$ cat src/rtl/ham_dist_pipe_pkg.sv
// Shared mode encodings, stage tag payload and width helpers for the Hamming weight/distance pipe.
package ham_dist_pipe_pkg;

  localparam logic [1:0] HAM_MODE_WEIGHT = 2'b00;
  localparam logic [1:0] HAM_MODE_DIST   = 2'b01;
  localparam logic [1:0] HAM_MODE_ACC    = 2'b10;
  localparam logic [1:0] HAM_MODE_CLR    = 2'b11;

  typedef struct packed {
    logic       valid;
    logic [1:0] mode;
  } ham_tag_t;

  function automatic int unsigned ham_out_w(input int unsigned width);
    return $clog2(width + 1);
  endfunction

  // Width of the packed field vector produced by adder-tree level k.
  function automatic int unsigned ham_lvl_w(input int unsigned p2, input int unsigned k);
    return (p2 >> k) * (k + 1);
  endfunction

  // Bit offset of level k inside the concatenated tree bus (levels 1..k-1 precede it).
  function automatic int unsigned ham_lvl_off(input int unsigned p2, input int unsigned k);
    int unsigned off;
    off = 0;
    for (int unsigned j = 1; j < k; j++) begin
      off += ham_lvl_w(p2, j);
    end
    return off;
  endfunction

endpackage

$ cat src/rtl/ham_tree_level.sv
// One registered adder-tree level: sums adjacent FW-bit field pairs into FW+1-bit fields.
module ham_tree_level
  import ham_dist_pipe_pkg::*;
#(
  parameter int unsigned N_IN = 2,
  parameter int unsigned FW   = 1
) (
  input  logic                           clk,
  input  logic                           rst_n,
  input  logic                           en_i,
  input  ham_tag_t                       tag_i,
  input  logic [N_IN*FW-1:0]             fields_i,
  output ham_tag_t                       tag_o,
  output logic [(N_IN/2)*(FW+1)-1:0]     fields_o
);

  localparam int unsigned N_OUT = N_IN / 2;
  localparam int unsigned OW    = FW + 1;

  logic [N_OUT*OW-1:0] fields_d;
  logic [N_OUT*OW-1:0] fields_q;
  ham_tag_t            tag_q;

  always_comb begin
    fields_d = '0;
    for (int unsigned i = 0; i < N_OUT; i++) begin
      fields_d[i*OW +: OW] = OW'(fields_i[(2*i)*FW +: FW]) + OW'(fields_i[(2*i+1)*FW +: FW]);
    end
  end

  always_ff @(posedge clk or negedge rst_n) begin
    if (!rst_n) begin
      tag_q    <= '0;
      fields_q <= '0;
    end else if (en_i) begin
      tag_q    <= tag_i;
      fields_q <= fields_d;
    end
  end

  assign tag_o    = tag_q;
  assign fields_o = fields_q;

endmodule

$ cat src/rtl/ham_dist_pipe.sv
// Pipelined Hamming weight/distance engine with valid/ready streams and a saturating accumulator.
module ham_dist_pipe
  import ham_dist_pipe_pkg::*;
#(
  parameter int unsigned  WIDTH = 32,
  parameter int unsigned  ACC_W = 16,
  localparam int unsigned OUT_W = ham_out_w(WIDTH)
) (
  input  logic             clk,
  input  logic             rst_n,
  input  logic             in_valid,
  output logic             in_ready,
  input  logic [1:0]       in_mode,
  input  logic [WIDTH-1:0] in_a,
  input  logic [WIDTH-1:0] in_b,
  output logic             out_valid,
  input  logic             out_ready,
  output logic [OUT_W-1:0] out_weight,
  output logic [ACC_W-1:0] out_acc,
  output logic             out_sat
);

  localparam int unsigned LEVELS   = $clog2(WIDTH);
  localparam int unsigned P2       = 1 << LEVELS;
  localparam int unsigned TREE_W   = ham_lvl_off(P2, LEVELS + 1);
  localparam int unsigned LAST_OFF = ham_lvl_off(P2, LEVELS);
  localparam int unsigned SUM_W    = ACC_W + 1;

  logic                    en;
  logic [P2-1:0]           s0_x_d;
  logic [P2-1:0]           s0_x_q;
  ham_tag_t                s0_tag_q;
  ham_tag_t [LEVELS:0]     tag;
  logic [TREE_W-1:0]       tree;
  logic [OUT_W-1:0]        res;
  logic [SUM_W-1:0]        acc_sum;

  logic                    out_valid_d, out_valid_q;
  logic [OUT_W-1:0]        out_weight_d, out_weight_q;
  logic [ACC_W-1:0]        acc_d, acc_q;
  logic                    sat_d, sat_q;

  // Whole pipe advances only when the output slot is empty or being drained.
  assign en       = out_ready | ~out_valid_q;
  assign in_ready = en;

  // WEIGHT selects A alone so in_b never reaches the tree in that mode.
  assign s0_x_d = (in_mode == HAM_MODE_WEIGHT) ? P2'(in_a) : P2'(in_a ^ in_b);

  always_ff @(posedge clk or negedge rst_n) begin
    if (!rst_n) begin
      s0_x_q   <= '0;
      s0_tag_q <= '0;
    end else if (en) begin
      s0_x_q         <= s0_x_d;
      s0_tag_q.valid <= in_valid;
      s0_tag_q.mode  <= in_mode;
    end
  end

  assign tag[0] = s0_tag_q;

  for (genvar k = 1; k <= LEVELS; k++) begin : g_lvl
    localparam int unsigned N_IN = P2 >> (k - 1);
    logic [N_IN*k-1:0] lvl_in;

    if (k == 1) begin : g_src_x
      assign lvl_in = s0_x_q;
    end else begin : g_src_tree
      assign lvl_in = tree[ham_lvl_off(P2, k - 1) +: ham_lvl_w(P2, k - 1)];
    end

    ham_tree_level #(
      .N_IN (N_IN),
      .FW   (k)
    ) u_lvl (
      .clk      (clk),
      .rst_n    (rst_n),
      .en_i     (en),
      .tag_i    (tag[k-1]),
      .fields_i (lvl_in),
      .tag_o    (tag[k]),
      .fields_o (tree[ham_lvl_off(P2, k) +: ham_lvl_w(P2, k)])
    );
  end

  assign res     = OUT_W'(tree[LAST_OFF +: LEVELS + 1]);
  assign acc_sum = SUM_W'(acc_q) + SUM_W'(res);

  // Output register and accumulator update together, only for valid results.
  always_comb begin
    out_valid_d  = out_valid_q;
    out_weight_d = out_weight_q;
    acc_d        = acc_q;
    sat_d        = sat_q;
    if (en) begin
      out_valid_d = tag[LEVELS].valid;
      if (tag[LEVELS].valid) begin
        out_weight_d = res;
        case (tag[LEVELS].mode)
          HAM_MODE_ACC: begin
            if (acc_sum[ACC_W]) begin
              acc_d = '1;
              sat_d = 1'b1;
            end else begin
              acc_d = acc_sum[ACC_W-1:0];
            end
          end
          HAM_MODE_CLR: begin
            acc_d = ACC_W'(res);
            sat_d = 1'b0;
          end
          default: begin
          end
        endcase
      end
    end
  end

  always_ff @(posedge clk or negedge rst_n) begin
    if (!rst_n) begin
      out_valid_q  <= 1'b0;
      out_weight_q <= '0;
      acc_q        <= '0;
      sat_q        <= 1'b0;
    end else begin
      out_valid_q  <= out_valid_d;
      out_weight_q <= out_weight_d;
      acc_q        <= acc_d;
      sat_q        <= sat_d;
    end
  end

  assign out_valid  = out_valid_q;
  assign out_weight = out_weight_q;
  assign out_acc    = acc_q;
  assign out_sat    = sat_q;

endmodule

$ cat config.mk
export PLATFORM = asap7
export DESIGN_NAME = ham_dist_pipe
export DESIGN_NICKNAME = d
export VERILOG_FILES = /design/src/rtl/ham_dist_pipe_pkg.sv /design/src/rtl/ham_tree_level.sv /design/src/rtl/ham_dist_pipe.sv
export SDC_FILE = /design/constraint.sdc
export NUM_CORES = 1
export LEC_CHECK = 0
export BUFFER_PORTS_ARGS = -buffer_cell BUFx2_ASAP7_75t_R
export CAP_MARGIN = 20
export CELL_PAD_IN_SITES_DETAIL_PLACEMENT = 1
export CELL_PAD_IN_SITES_GLOBAL_PLACEMENT = 2
export CORE_MARGIN = 1.2
export CORE_UTILIZATION = 44
export CORNER = BC
export DETAILED_ROUTE_END_ITERATION = 16
export GPL_TIMING_DRIVEN = 0
export PLACE_DENSITY_LB_ADDON = 0.12
export SYNTH_ARGS = -nofsm -noshare
export SYNTH_HDL_FRONTEND = slang
export SYNTH_HIERARCHICAL = 1
export SYNTH_MINIMUM_KEEP_SIZE = 0
export SYNTH_SLANG_ARGS = --single-unit
$ cat constraint.sdc
# times in ps, capacitances in fF
create_clock -name clk -period 564 [get_ports clk]
set_input_delay 84.6 -clock clk [delete_from_list [all_inputs] [get_ports clk]]
set_output_delay 84.6 -clock clk [all_outputs]
set_load 1 [all_outputs]
# == Yosys cells after proc, flatten, opt, wreduce, memory -nomap -nowiden ==
# Cells that the tools add are included.
# W data, S select, Z words.
# word_totals
reg_bits,162
in_bits,70
out_inout_bits,25
word_cells,70
# op_classes
add_sub_neg,32
eq_ne,3
n_mux,5
n_bitwise,3
reduce_logical,5
# ops
cell,count
$add A1 B1 Y2,16
$mux W32,1
$pmux W16 S2,1
$xor A32 B32 Y32,1
$add A2 B2 Y3,8
$add A16 B6 Y17,1
$add A3 B3 Y4,4
$mux W16,1
$add A4 B4 Y5,2
$add A5 B5 Y6,1
$eq A2 B2 Y1 const B,2
$reduce_and A4 Y1,1
$reduce_and A3 Y1,1
$logic_not A2 Y1,1
$ne A2 B2 Y1 const B,1
$pmux W1 S2,1
$reduce_and A2 Y1,1
$reduce_bool A2 Y1,1
$mux W1,1
$not A1 Y1,1
$or A1 B1 Y1,1

# == Logic depth before layout (Yosys ltp) ==
# Gate-level depths: netlist of the first run.
# depth
ltp_word,3
depth_mapped,11
depth_no_buf,9

# == Hierarchy ==
# Netlist of the first run, hierarchy kept.
# modules_own_cells
module,n_inst,cells_per_inst,area_each_um2,seq_area_each_um2
ham_dist_pipe,1,409,54.704,22.366
ham_tree_level at g_lvl[1].u_lvl,1,165,25.530,13.268
ham_tree_level at g_lvl[2].u_lvl,1,139,20.908,10.235
ham_tree_level at g_lvl[3].u_lvl,1,122,17.467,7.203
ham_tree_level at g_lvl[4].u_lvl,1,84,11.868,4.928
ham_tree_level at g_lvl[5].u_lvl,1,64,8.719,3.412

# == Least setup slack after synthesis of the first run ==
# Ideal clock, no wire load.
# synth_path
path_kind,input to register
startpoint,in out_ready
endpoint,reg g_lvl[4].u_lvl.fields_q[7]
setup_ps,14.7
arrival_ps,262.6
required_ps,549.3
slack_ps,286.7
cell_stages,8
path_buffers,5
path_cell_list,OR2x2 -> BUFx2 -> BUFx2 -> BUFx2 -> BUFx3 -> BUFx3 -> NAND2x1 -> OA21x2
# synth_via
elab_chain_len,1
# synth_rtl
item,line,rtl
from (decl),ham_dist_pipe.sv:17,"input logic out_ready,"
$or A1 B1 Y1,ham_dist_pipe.sv:44,assign en = out_ready | ~out_valid_q;
net in_ready,ham_dist_pipe.sv:12,"output logic in_ready,"
to (signal assigned),ham_tree_level.sv:37,fields_q <= fields_d;
to (decl),ham_tree_level.sv:21,logic [N_OUT*OW-1:0] fields_q;
# The timed path passes the listed nets, and every way through them passes these cells.
# A chain may end at the register's enable or synchronous reset.

# == Worst setup path after layout of the first run ==
# layout_path
startpoint,"reg out_valid_q, in the netlist out_valid"
endpoint,out in_ready
# layout_via
elab_chain_len,2
# layout_rtl
item,line,rtl
from (decl),ham_dist_pipe.sv:38,"logic out_valid_d, out_valid_q;"
from (signal assigned),ham_dist_pipe.sv:127,out_valid_q <= out_valid_d;
$not A1 Y1,ham_dist_pipe.sv:44,
$or A1 B1 Y1,ham_dist_pipe.sv:44,
to (decl),ham_dist_pipe.sv:12,
# Every way passes these cells.

==> metrics.txt, run 1 <==
Final WS setup=215 ps; Sum Neg Setup Slack=0 ps; hold buffer count at cts=0; Num CTS Buffers=17; Clock Pin Slew Worst Setup and Hold Paths=13 ps; Core ar.=311 um2; Fin. Hold Viols=0; Mapped Cells=983; crit path DAT=264 ps; # resized after CTS=0; slew margin rel.=52.7%; clk sink count=162; Total GRT Usage=7.73%; min Tclk post-route=349 ps; total gr overflow=0; outcome=completed; detailed-router iteration count before antenna repair=3; Post CTS Setup Buffer Count=0; Power, Total=2.73 mW; Setup CP Type=flip-flop to output port; post-route core utilization=52.1%; worst skew pair latency=64 ps; Mapped Area=139 um2; Worst Tran Pin Value=151 ps; I/O Pins=95; largest net degree at the start of global routing=73; CTS tree=done; FMAX=2870 MHz; maximum buffer depth of the clock tree=2; DRC Markers=0; dpl hpwl=1950 um; Tcrit/Tclk final=61.8%; via/cell ratio=6.09; sequential fraction of the synthesis area=44.1%; vias in the first global route=8523; synth top area cells=DFFASRHQNx1 (44%), XNOR2x2 (7.4%), INVx1 (5.7%); Yosys reg bits=162; Peak VDD IR=4120 uV; area share of the largest cell type after synthesis=44.1%; type of the tightest min-delay check=input port to asynchronous set/reset pin; vias post-DR=8512; pre-CTS setup slack=231 ps; wire per inst=1.76 um; Area Growth Syn to Fin=16.4%; Commonest cells post-synth=INVx1 (180), DFFASRHQNx1 (162), NAND2x1 (90); width of the die=20.2 um; Rows=65; initial DRC count=150; Synth Flop Type=DFFASRHQNx1; Finish-stage setup viols=0; cell taking the most area after synthesis=DFFASRHQNx1; Die ar.=407 um2; Worst Path Required=479 ps; fraction of layout cells with a size suffix above 1=32.4%; ANT cells=0; Final GP Congestion=0.534; worst clock skew=4.18 ps; NumNets Final=1340; count leader, synth=INVx1; CTS root buffer=BUFx4; Lkg Pwr=84.8 nW; ys async rst share=100%; Post-Syn Area per Cell=0.142 um2; # Max-Cap Violations=0; worst-path maximum fanout=20; Routed Antenna Nets=0; Unique masters post-synth=47; CP Capture Type=output port; port buffer count=94; Initial Utilization=44.8%; PwrDens=16800 nW/um2; Worst Hold Slack=30.1 ps; H-tree levels=4; Total Routed Length=2450 um; first-pass GRT wire length=4120 um; Pins Over Slew Limit=0; Synth warnings=37; Die Ht=20.2 um; RSZ-0062 raised after global routing=false; Setup crit start kind=flip-flop
==> worst max-delay path, stage by stage (launching register included) <==
cell and delay, ps:
DFFASRHQNx1 44, OR2x2 19, BUFx2 22, BUFx2 31, BUFx2 46, BUFx2 28
==> registers in the layout (all words and copies together), names as in the netlist <==
register and cells:
out_acc 16, g_lvl.u_lvl/fields_o 88, g_lvl.u_lvl/tag_o 15, out_valid 1, g_lvl.lvl_in 32, out_sat 1, out_weight 6, s0_tag_q 3
==> cell type report <==
class                      count  area, um2
buffer                        44       5.47
clock buffer                  21       3.76
clock inverter                11      0.977
fill                        2192        149
inverter                     185       8.27
multi-input combinational    586       63.8
sequential                   162       61.4
tap                          130       3.79
tie                          162       7.09
timing repair buffer          96       7.52
==> cells in the final DEF (no fill, tap or decap), types with 31 or more instances in the layout <==
cell,count
OA21x2,62
NOR2x1,66
XNOR2x2,64
NAND2x1,90
AO21x1,74
BUFx2,117
TIEHIx1,162
DFFASRHQNx1,162
AND3x1,31
INVx1,180
==> routing by layer <==
metal  vias to the layer above  track usage, %  routed length, um
M1                        3413               -                  -
M2                        4771            16.3                949
M3                         278            16.8               1280
M4                          50            2.44                164
M5                           0            2.00                 54
M6                           0               0                  0
M7                           -               0                  0
==> stage by stage <==
step                cells  cell area [um2]
floorplan            1139              146
global placement     1363              157
detailed placement   1365              157
CTS                  1397              162
global route         1397              162
finish               1397              162
==> report_power, final <==
part	internal (mW)	leakage [nW]	switching, mW
sequential	0.706	18.7	0.103
clock	0.194	4.22	0.177
combinational	0.820	61.9	0.731
==> cell families (layout without fill, tap and decap cells) <==
group / Yosys count / in the layout / share of synthesized area, %
xor+xnor: 75 / 75 / 8.73
fa+ha+maj: 29 / 29 / 3.57
buf+inv: 229 / 357 / 9.87
other cells: 6 / 162 / 0.189
simple gates: 265 / 265 / 17.3
compound gates: 217 / 217 / 16.2
flops: 162 / 162 / 44.1
==> path summary, 6_finish.rpt <==
path / from / to / slack, ps / cells after the start
worst min-delay path: rst_n / out_acc[5]$_DFFE_PN0P_ / 30 / 1
min in group clk: in_valid / s0_tag_q[2]$_DFFE_PN0P_ / 32 / 2
max in group asynchronous: rst_n / g_lvl[1].u_lvl/fields_o[0]$_DFFE_PN0P_ / 401 / 3
worst max-delay path: out_valid$_DFFE_PN0P_ / in_ready / 215 / 5
worst max register to register: out_valid$_DFFE_PN0P_ / g_lvl[4].u_lvl/fields_o[2]$_DFFE_PN0P_ / 285 / 8
worst min register to register: out_acc[0]$_DFFE_PN0P_ / out_acc[0]$_DFFE_PN0P_ / 42 / 1
No activity file was read; power rests on OpenSTA's default activity.
==> run 2: changes to the inputs <==
Settings changed: CORE_UTILIZATION 44 to 37.
Clock period 564 ps to 320 ps, I/O delays scaled along.
==> run 2 against run 1 <==
Cell count increased by 0.93%. Sequential cell count unchanged. Worst hold slack got worse by 24 ps. Critical endpoint unchanged. Largest cell class unchanged.
==> metrics.txt, run 2 (synthesized netlist as in run 1, its figures left out) <==
outcome=completed (unchanged); worst skew pair latency=64 ps (about the same); CTS root buffer=BUFx4 (unchanged); Finish-stage setup viols=0 (unchanged); maximum buffer depth of the clock tree=2 (unchanged); Core ar.=371 um2 (was 311 um2); H-tree levels=4 (unchanged); P_sw=1.77 mW (was 1.01 mW); combinational share of power=56.7% (was 56.8%); via/cell ratio=5.99 (was 6.09); Num CTS Buffers=17 (unchanged); Worst Path Required=272 ps (was 479 ps); Tcrit/Tclk final=87.9%; width of the die=21.8 um (was 20.2 um); initial DRC count=126 (was 150); Lkg Pwr=85.0 nW (was 84.8 nW); # Max-Cap Violations=0 (unchanged); crit path DAT=233 ps (was 264 ps); largest net degree at the start of global routing=63 (was 73); Worst Tran Pin Value=133 ps (was 151 ps); placed cell count=1377 (was 1365); first-pass GRT wire length=4210 um (was 4120 um); slew margin rel.=58.3% (was 52.7%); I/O Pins=95 (unchanged); min Tclk post-route=281 ps; area of the multi-input gates=63.8 um2 (unchanged); Power, Total=4.82 mW (was 2.73 mW); Fin. Hold Viols=0 (unchanged); Routed Antenna Nets=0 (unchanged); DRC Markers=0 (unchanged); most common cell after layout, fill and taps aside=INVx1 (unchanged); PwrDens=29600 nW/um2 (was 16800 nW/um2); FMAX=3550 MHz; vias post-DR=8447 (was 8512); Setup CP Type=flip-flop to output port (unchanged); NumNets Final=1342 (was 1340); RSZ-0062 raised after global routing=false (unchanged); detailed-router iteration count before antenna repair=3 (unchanged); total gr overflow=0 (unchanged); Peak VDD IR=5780 uV (was 4120 uV); # resized after CTS=0 (unchanged); Total GRT Usage=6.78% (was 7.73%); port buffer count=94 (unchanged); Worst Setup EP=in_ready (unchanged); cell seen most often among critical-path stages=BUFx2 (unchanged); clk sink count=162 (unchanged); FF-to-FF End=out_acc[3]$_DFFE_PN0P_ (was g_lvl[4].u_lvl/fields_o[2]$_DFFE_PN0P_); worst clock skew=4.99 ps (was 4.18 ps); type of the tightest min-delay check=input port to asynchronous set/reset pin (unchanged); cells along the critical path=OR2x2 -> BUFx2 -> BUFx2 -> BUFx2 (was OR2x2 -> BUFx2 -> BUFx2 -> BUFx2 -> BUFx2); Largest register FFs=88 (unchanged); Flop pwr share=29.6% (about the same); ANT cells=0 (unchanged); CTS tree=done (unchanged); Rows=71 (was 65); Initial Utilization=37.6% (was 44.8%); Critical Path Max Stage Delay=52 ps (was 46 ps); Final GP Congestion=0.550 (was 0.534); Clock Pin Slew Worst Setup and Hold Paths=12 ps (was 13 ps); r2r startpoint=g_lvl[5].u_lvl/fields_o[2]$_DFFE_PN0P_ (was out_valid$_DFFE_PN0P_); wire per inst=1.80 um (was 1.76 um); Setup crit start kind=flip-flop (unchanged); post-route core utilization=43.9% (was 52.1%); Fillers=2377 (was 2192); Die ar.=475 um2 (was 407 um2); non-filler instance count after layout=1410 (was 1397); crit path from=out_valid$_DFFE_PN0P_ (unchanged); Sw Ratio=36.8% (was 37.0%); Pins Over Slew Limit=0 (unchanged); vias in the first global route=8331 (was 8523); Die Ht=21.8 um (was 20.2 um); Sum Neg Setup Slack=0 ps (unchanged); Area Growth Syn to Fin=16.8% (was 16.4%); Sequential Area=61.4 um2 (unchanged); slowest CP cell=BUFx2 (unchanged); worst-path maximum fanout=29 (was 20); dpl hpwl=2040 um (was 1950 um); fraction of layout cells with a size suffix above 1=32.5% (was 32.4%); Total Routed Length=2530 um (was 2450 um); most frequent cells in the layout=INVx1 (180), DFFASRHQNx1 (162), TIEHIx1 (162), BUFx2 (117), NAND2x1 (90) (unchanged); power share of the clock group=13.7% (was 13.6%); CP Capture Type=output port (unchanged); FF-to-FF path depth=10 (was 8); Int Power=3.05 mW (was 1.72 mW); R2R setup slack=50 ps (was 285 ps)
[run 2: changes by cell type in the layout (fill, tap and decap cells not counted), sizes merged]
cell and change:
BUF +1
[run 2: worst min path at each step]
stage,startpoint,to,slack (ps),cells after the start
global placement,out_acc[0]$_DFFE_PN0P_,out_acc[0]$_DFFE_PN0P_,41,1
detailed placement,out_acc[0]$_DFFE_PN0P_,out_acc[0]$_DFFE_PN0P_,41,1
CTS,in_mode[1],s0_tag_q[1]$_DFFE_PN0P_,5,3
finish,rst_n,out_sat$_DFFE_PN0P_,7,1
floorplan,rst_n,g_lvl[1].lvl_in[0]$_DFFE_PN0P_,31,0
global route,rst_n,out_sat$_DFFE_PN0P_,4,1
[run 2: cell type report]
class / count / area share (%)
inverters: 185 / 5.08
clock inverters: 11 / 0.583
clock buffers: 20 / 2.37
well taps: 142 / 2.55
tie cells: 162 / 4.36
plain buffers: 43 / 3.32
repair buffers: 99 / 4.76
multi-input cells: 586 / 39.2
flip-flops and latches: 162 / 37.8
[run 2: metrics by stage]
step	hold slack, ps	area, um2	worst slack, ps
6_report	6.62	163	38.6
5_1_grt	4.05	163	4.50
4_1_cts	4.83	163	3.30
3_5_place_dp	41.4	158	29.0
3_3_place_gp	41.2	157	29.3
2_1_floorplan	31.1	146	72.2
[run 2: power by group through the flow]
stage,combinational [mW],sequential [mW],clock (mW)
2_1_floorplan,2.46,1.42,0
3_3_place_gp,2.74,1.45,0
3_5_place_dp,2.76,1.44,0
4_1_cts,2.76,1.43,0.677
5_1_grt,2.89,1.44,0.700
6_report,2.73,1.42,0.662
[run 2: critical path: cells and delay by family (launching register included)]
kind,cells,cell delay (ps)
flip-flops,1,44
buffers and inverters,3,102
AND/OR/NAND/NOR,1,18
[run 2: routing by layer]
metal | vias to the layer above | routed length (um) | global-route usage (%)
M6 | 0 | 0 | 0
M7 | - | 0 | 0
M2 | 4752 | 1050 | 14.9
M5 | 0 | 51 | 1.70
M4 | 45 | 139 | 1.97
M3 | 237 | 1290 | 14.4
M1 | 3413 | - | -
[run 2: repair_timing]
action | in CTS | in global routing
setup endpoints to repair | 0 | 1
setup buffers | 0 | 0
hold buffers | 3 | 0
endpoints found under the hold margin | 3 | 0
==> run 3: changes to the inputs <==
Settings changed: CORE_UTILIZATION 37 to 38, SYNTH_HIERARCHICAL 1 to default, SYNTH_MINIMUM_KEEP_SIZE 0 to default.
==> run 3 against run 2 <==
Total power decreased by 14%. Sequential cell count unchanged. Sequential power barely moved. Wire length down 0.67%. Cell area fell by 5.2%. First-iteration DRC count rose by 13%. Fmax down 7.3%. Clock skew decreased by 0.14 ps. Critical path type unchanged. Register-to-register slack better by 15 ps.
==> metrics.txt, run 3 <==
Initial Utilization=38.4% (was 37.6%); clk sink count=162 (unchanged); critical path's top delay family=buffers and inverters (unchanged); worst skew pair latency=64 ps (about the same); Routed Antenna Nets=0 (unchanged); Placed Area=149 um2 (was 158 um2); Mapped Area=130 um2 (was 139 um2); R2R setup slack=65 ps (was 50 ps); area share of the largest cell type after synthesis=47.2% (was 44.1%); maximum buffer depth of the clock tree=2 (unchanged); Power, Total=4.16 mW (was 4.82 mW); CTS root buffer=BUFx4 (unchanged); worst-path maximum fanout=19 (was 29); worst clock skew=4.85 ps (was 4.99 ps); CTS tree=done (unchanged); via/cell ratio=6.28 (was 5.99); Post-Syn Area per Cell=0.152 um2 (was 0.142 um2); H-tree levels=4 (unchanged); Peak VDD IR=5470 uV (was 5780 uV); Synth Flop Type=DFFASRHQNx1 (unchanged); Core ar.=339 um2 (was 371 um2); largest net degree at the start of global routing=65 (was 63); outcome=completed (unchanged); number of cells on the critical path=5 (was 4); wire per inst=1.96 um (was 1.80 um); initial DRC count=142 (was 126); non-filler instance count after layout=1286 (was 1410); fraction of layout cells with a size suffix above 1=30.8% (was 32.5%); cell seen most often among critical-path stages=BUFx2 (unchanged); Num CTS Buffers=17 (unchanged); vias in the first global route=8046 (was 8331); detailed-router iteration count before antenna repair=3 (unchanged); most frequent cells in the layout=DFFASRHQNx1 (162), TIEHIx1 (162), BUFx2 (135), INVx1 (95), NOR2x1 (89) (was INVx1 (180), DFFASRHQNx1 (162), TIEHIx1 (162), BUFx2 (117), NAND2x1 (90)); dpl hpwl=1930 um (was 2040 um); Worst Path Required=272 ps (about the same); ANT cells=0 (unchanged); type of the tightest min-delay check=input port to asynchronous set/reset pin (unchanged); count leader, synth=DFFASRHQNx1 (was INVx1); Setup crit start kind=flip-flop (unchanged); Largest register FFs=88 (unchanged); Worst Tran Pin Value=133 ps (about the same); Total Routed Length=2520 um (was 2530 um); Finish-stage setup viols=0 (unchanged); Commonest cells post-synth=DFFASRHQNx1 (162), INVx1 (95), NOR2x1 (89) (was INVx1 (180), DFFASRHQNx1 (162), NAND2x1 (90)); # Max-Cap Violations=0 (unchanged); cells along the critical path=NOR2x1 -> INVx1 -> BUFx2 -> BUFx2 -> BUFx2 (was OR2x2 -> BUFx2 -> BUFx2 -> BUFx2); ys async rst share=100% (unchanged); I/O Pins=95 (unchanged); crit path buf inv count=4 (was 3); Die Ht=20.9 um (was 21.8 um); cell taking the most area after synthesis=DFFASRHQNx1 (unchanged); Clock Pin Slew Worst Setup and Hold Paths=14 ps (was 12 ps); min Tclk post-route=304 ps (was 281 ps); Die ar.=437 um2 (was 475 um2); sequential fraction of the synthesis area=47.2% (was 44.1%); Worst Hold Slack=3.95 ps (was 6.62 ps); FMAX=3290 MHz (was 3550 MHz); Mapped Cells=858 (was 983); Final GP Congestion=0.531 (was 0.550); Fin. Hold Viols=0 (unchanged); Non-Filler Cell Area, Final=154 um2 (was 163 um2); Tcrit/Tclk final=94.9% (was 87.9%); CP Capture Type=output port (unchanged); Fillers=2171 (was 2377); Area Growth Syn to Fin=18.4% (was 16.8%); Rows=68 (was 71); Unique masters post-synth=40 (was 47); crit path DAT=256 ps (was 233 ps); NumNets Final=1234 (was 1342); DRC Markers=0 (unchanged); first-pass GRT wire length=4110 um (was 4210 um); placed cell count=1251 (was 1377); Yosys reg bits=162 (unchanged); area of the multi-input gates=60.4 um2 (was 63.8 um2); synth top area cells=DFFASRHQNx1 (47%), NOR2x1 (6.0%), NAND2x1 (5.5%) (was DFFASRHQNx1 (44%), XNOR2x2 (7.4%), INVx1 (5.7%)); slew margin rel.=58.4% (was 58.3%); Critical Path Max Stage Delay=48 ps (was 52 ps); Setup CP Type=flip-flop to output port (unchanged); vias post-DR=8071 (was 8447); RSZ-0062 raised after global routing=false (unchanged); PwrDens=27000 nW/um2 (was 29600 nW/um2); port buffer count=94 (unchanged); Sum Neg Setup Slack=0 ps (unchanged); Total GRT Usage=7.35% (was 6.78%); slowest CP cell=BUFx2 (unchanged); FF-to-FF path depth=9 (was 10); width of the die=20.9 um (was 21.8 um); total gr overflow=0 (unchanged); # resized after CTS=0 (unchanged); Lkg Pwr=76.7 nW (was 85.0 nW); Synth warnings=1 (was 37); Pins Over Slew Limit=0 (unchanged); Sequential Area=61.4 um2 (unchanged)
run 3: report_power, final:
group	internal, mW	total [mW]	switching [mW]
logic	1.05	2.04	0.994
registers	1.18	1.44	0.262
clock network	0.357	0.682	0.325
run 3: layer usage:
layer	share of wire, %	wire length, um	up-vias	track usage [%]
M1	-	-	3077	-
M2	41	1040	4665	16.6
M3	51	1270	275	15.5
M4	5.8	147	54	2.11
M5	2.3	58	0	1.58
M6	0	0	0	0
M7	0	0	-	0
run 3: path summary, 6_finish.rpt:
kind,end,from
worst max-delay path,in_ready,out_valid$_DFFE_PN0P_
worst min-delay path,out_acc[11]$_DFFE_PN0P_,rst_n
worst max register to register,out_acc[14]$_DFFE_PN0P_,out_acc[0]$_DFFE_PN0P_
worst min register to register,g_lvl[4].u_lvl.tag_o[1]$_DFFE_PN0P_,g_lvl[3].u_lvl.tag_o[1]$_DFFE_PN0P_
max in group asynchronous,g_lvl[1].lvl_in[17]$_DFFE_PN0P_,rst_n
min in group clk,s0_tag_q[2]$_DFFE_PN0P_,in_valid
run 3: layout make-up:
class	instances	share of cell area (%)
flip-flops and latches	162	39.8
multi-input cells	551	39.2
repair buffers	100	5.07
tie cells	162	4.60
inverters	95	2.70
plain buffers	48	2.66
well taps	136	2.57
clock buffers	19	2.45
clock inverters	13	0.918
run 3: stage by stage:
step	util, %	setup WS (ps)
after floorplan	-	82.3
after global placement	43.7	51.8
after detailed placement	43.9	53.6
after CTS	45.5	14.0
after global routing	45.5	1.68
final	45.5	16.4
run 3: kinds of logic (layout without fill, tap and decap cells):
group / after synthesis / in the layout / share of synthesized area (%)
AND/OR/NAND/NOR: 259 / 259 / 17.8
AO/OA/AOI/OAI: 195 / 195 / 15.8
buffers and inverters: 144 / 275 / 6.39
XOR/XNOR: 68 / 68 / 8.39
flip-flops: 162 / 162 / 47.2
other: 1 / 162 / 0.0336
adder cells (fa/ha/maj): 29 / 29 / 4.43
run 3: repair_timing:
action                     in CTS  in global routing
hold endpoints to repair        6                  0
setup endpoints to repair       1                  0
setup buffers                   0                  0
hold buffers                    4                  0
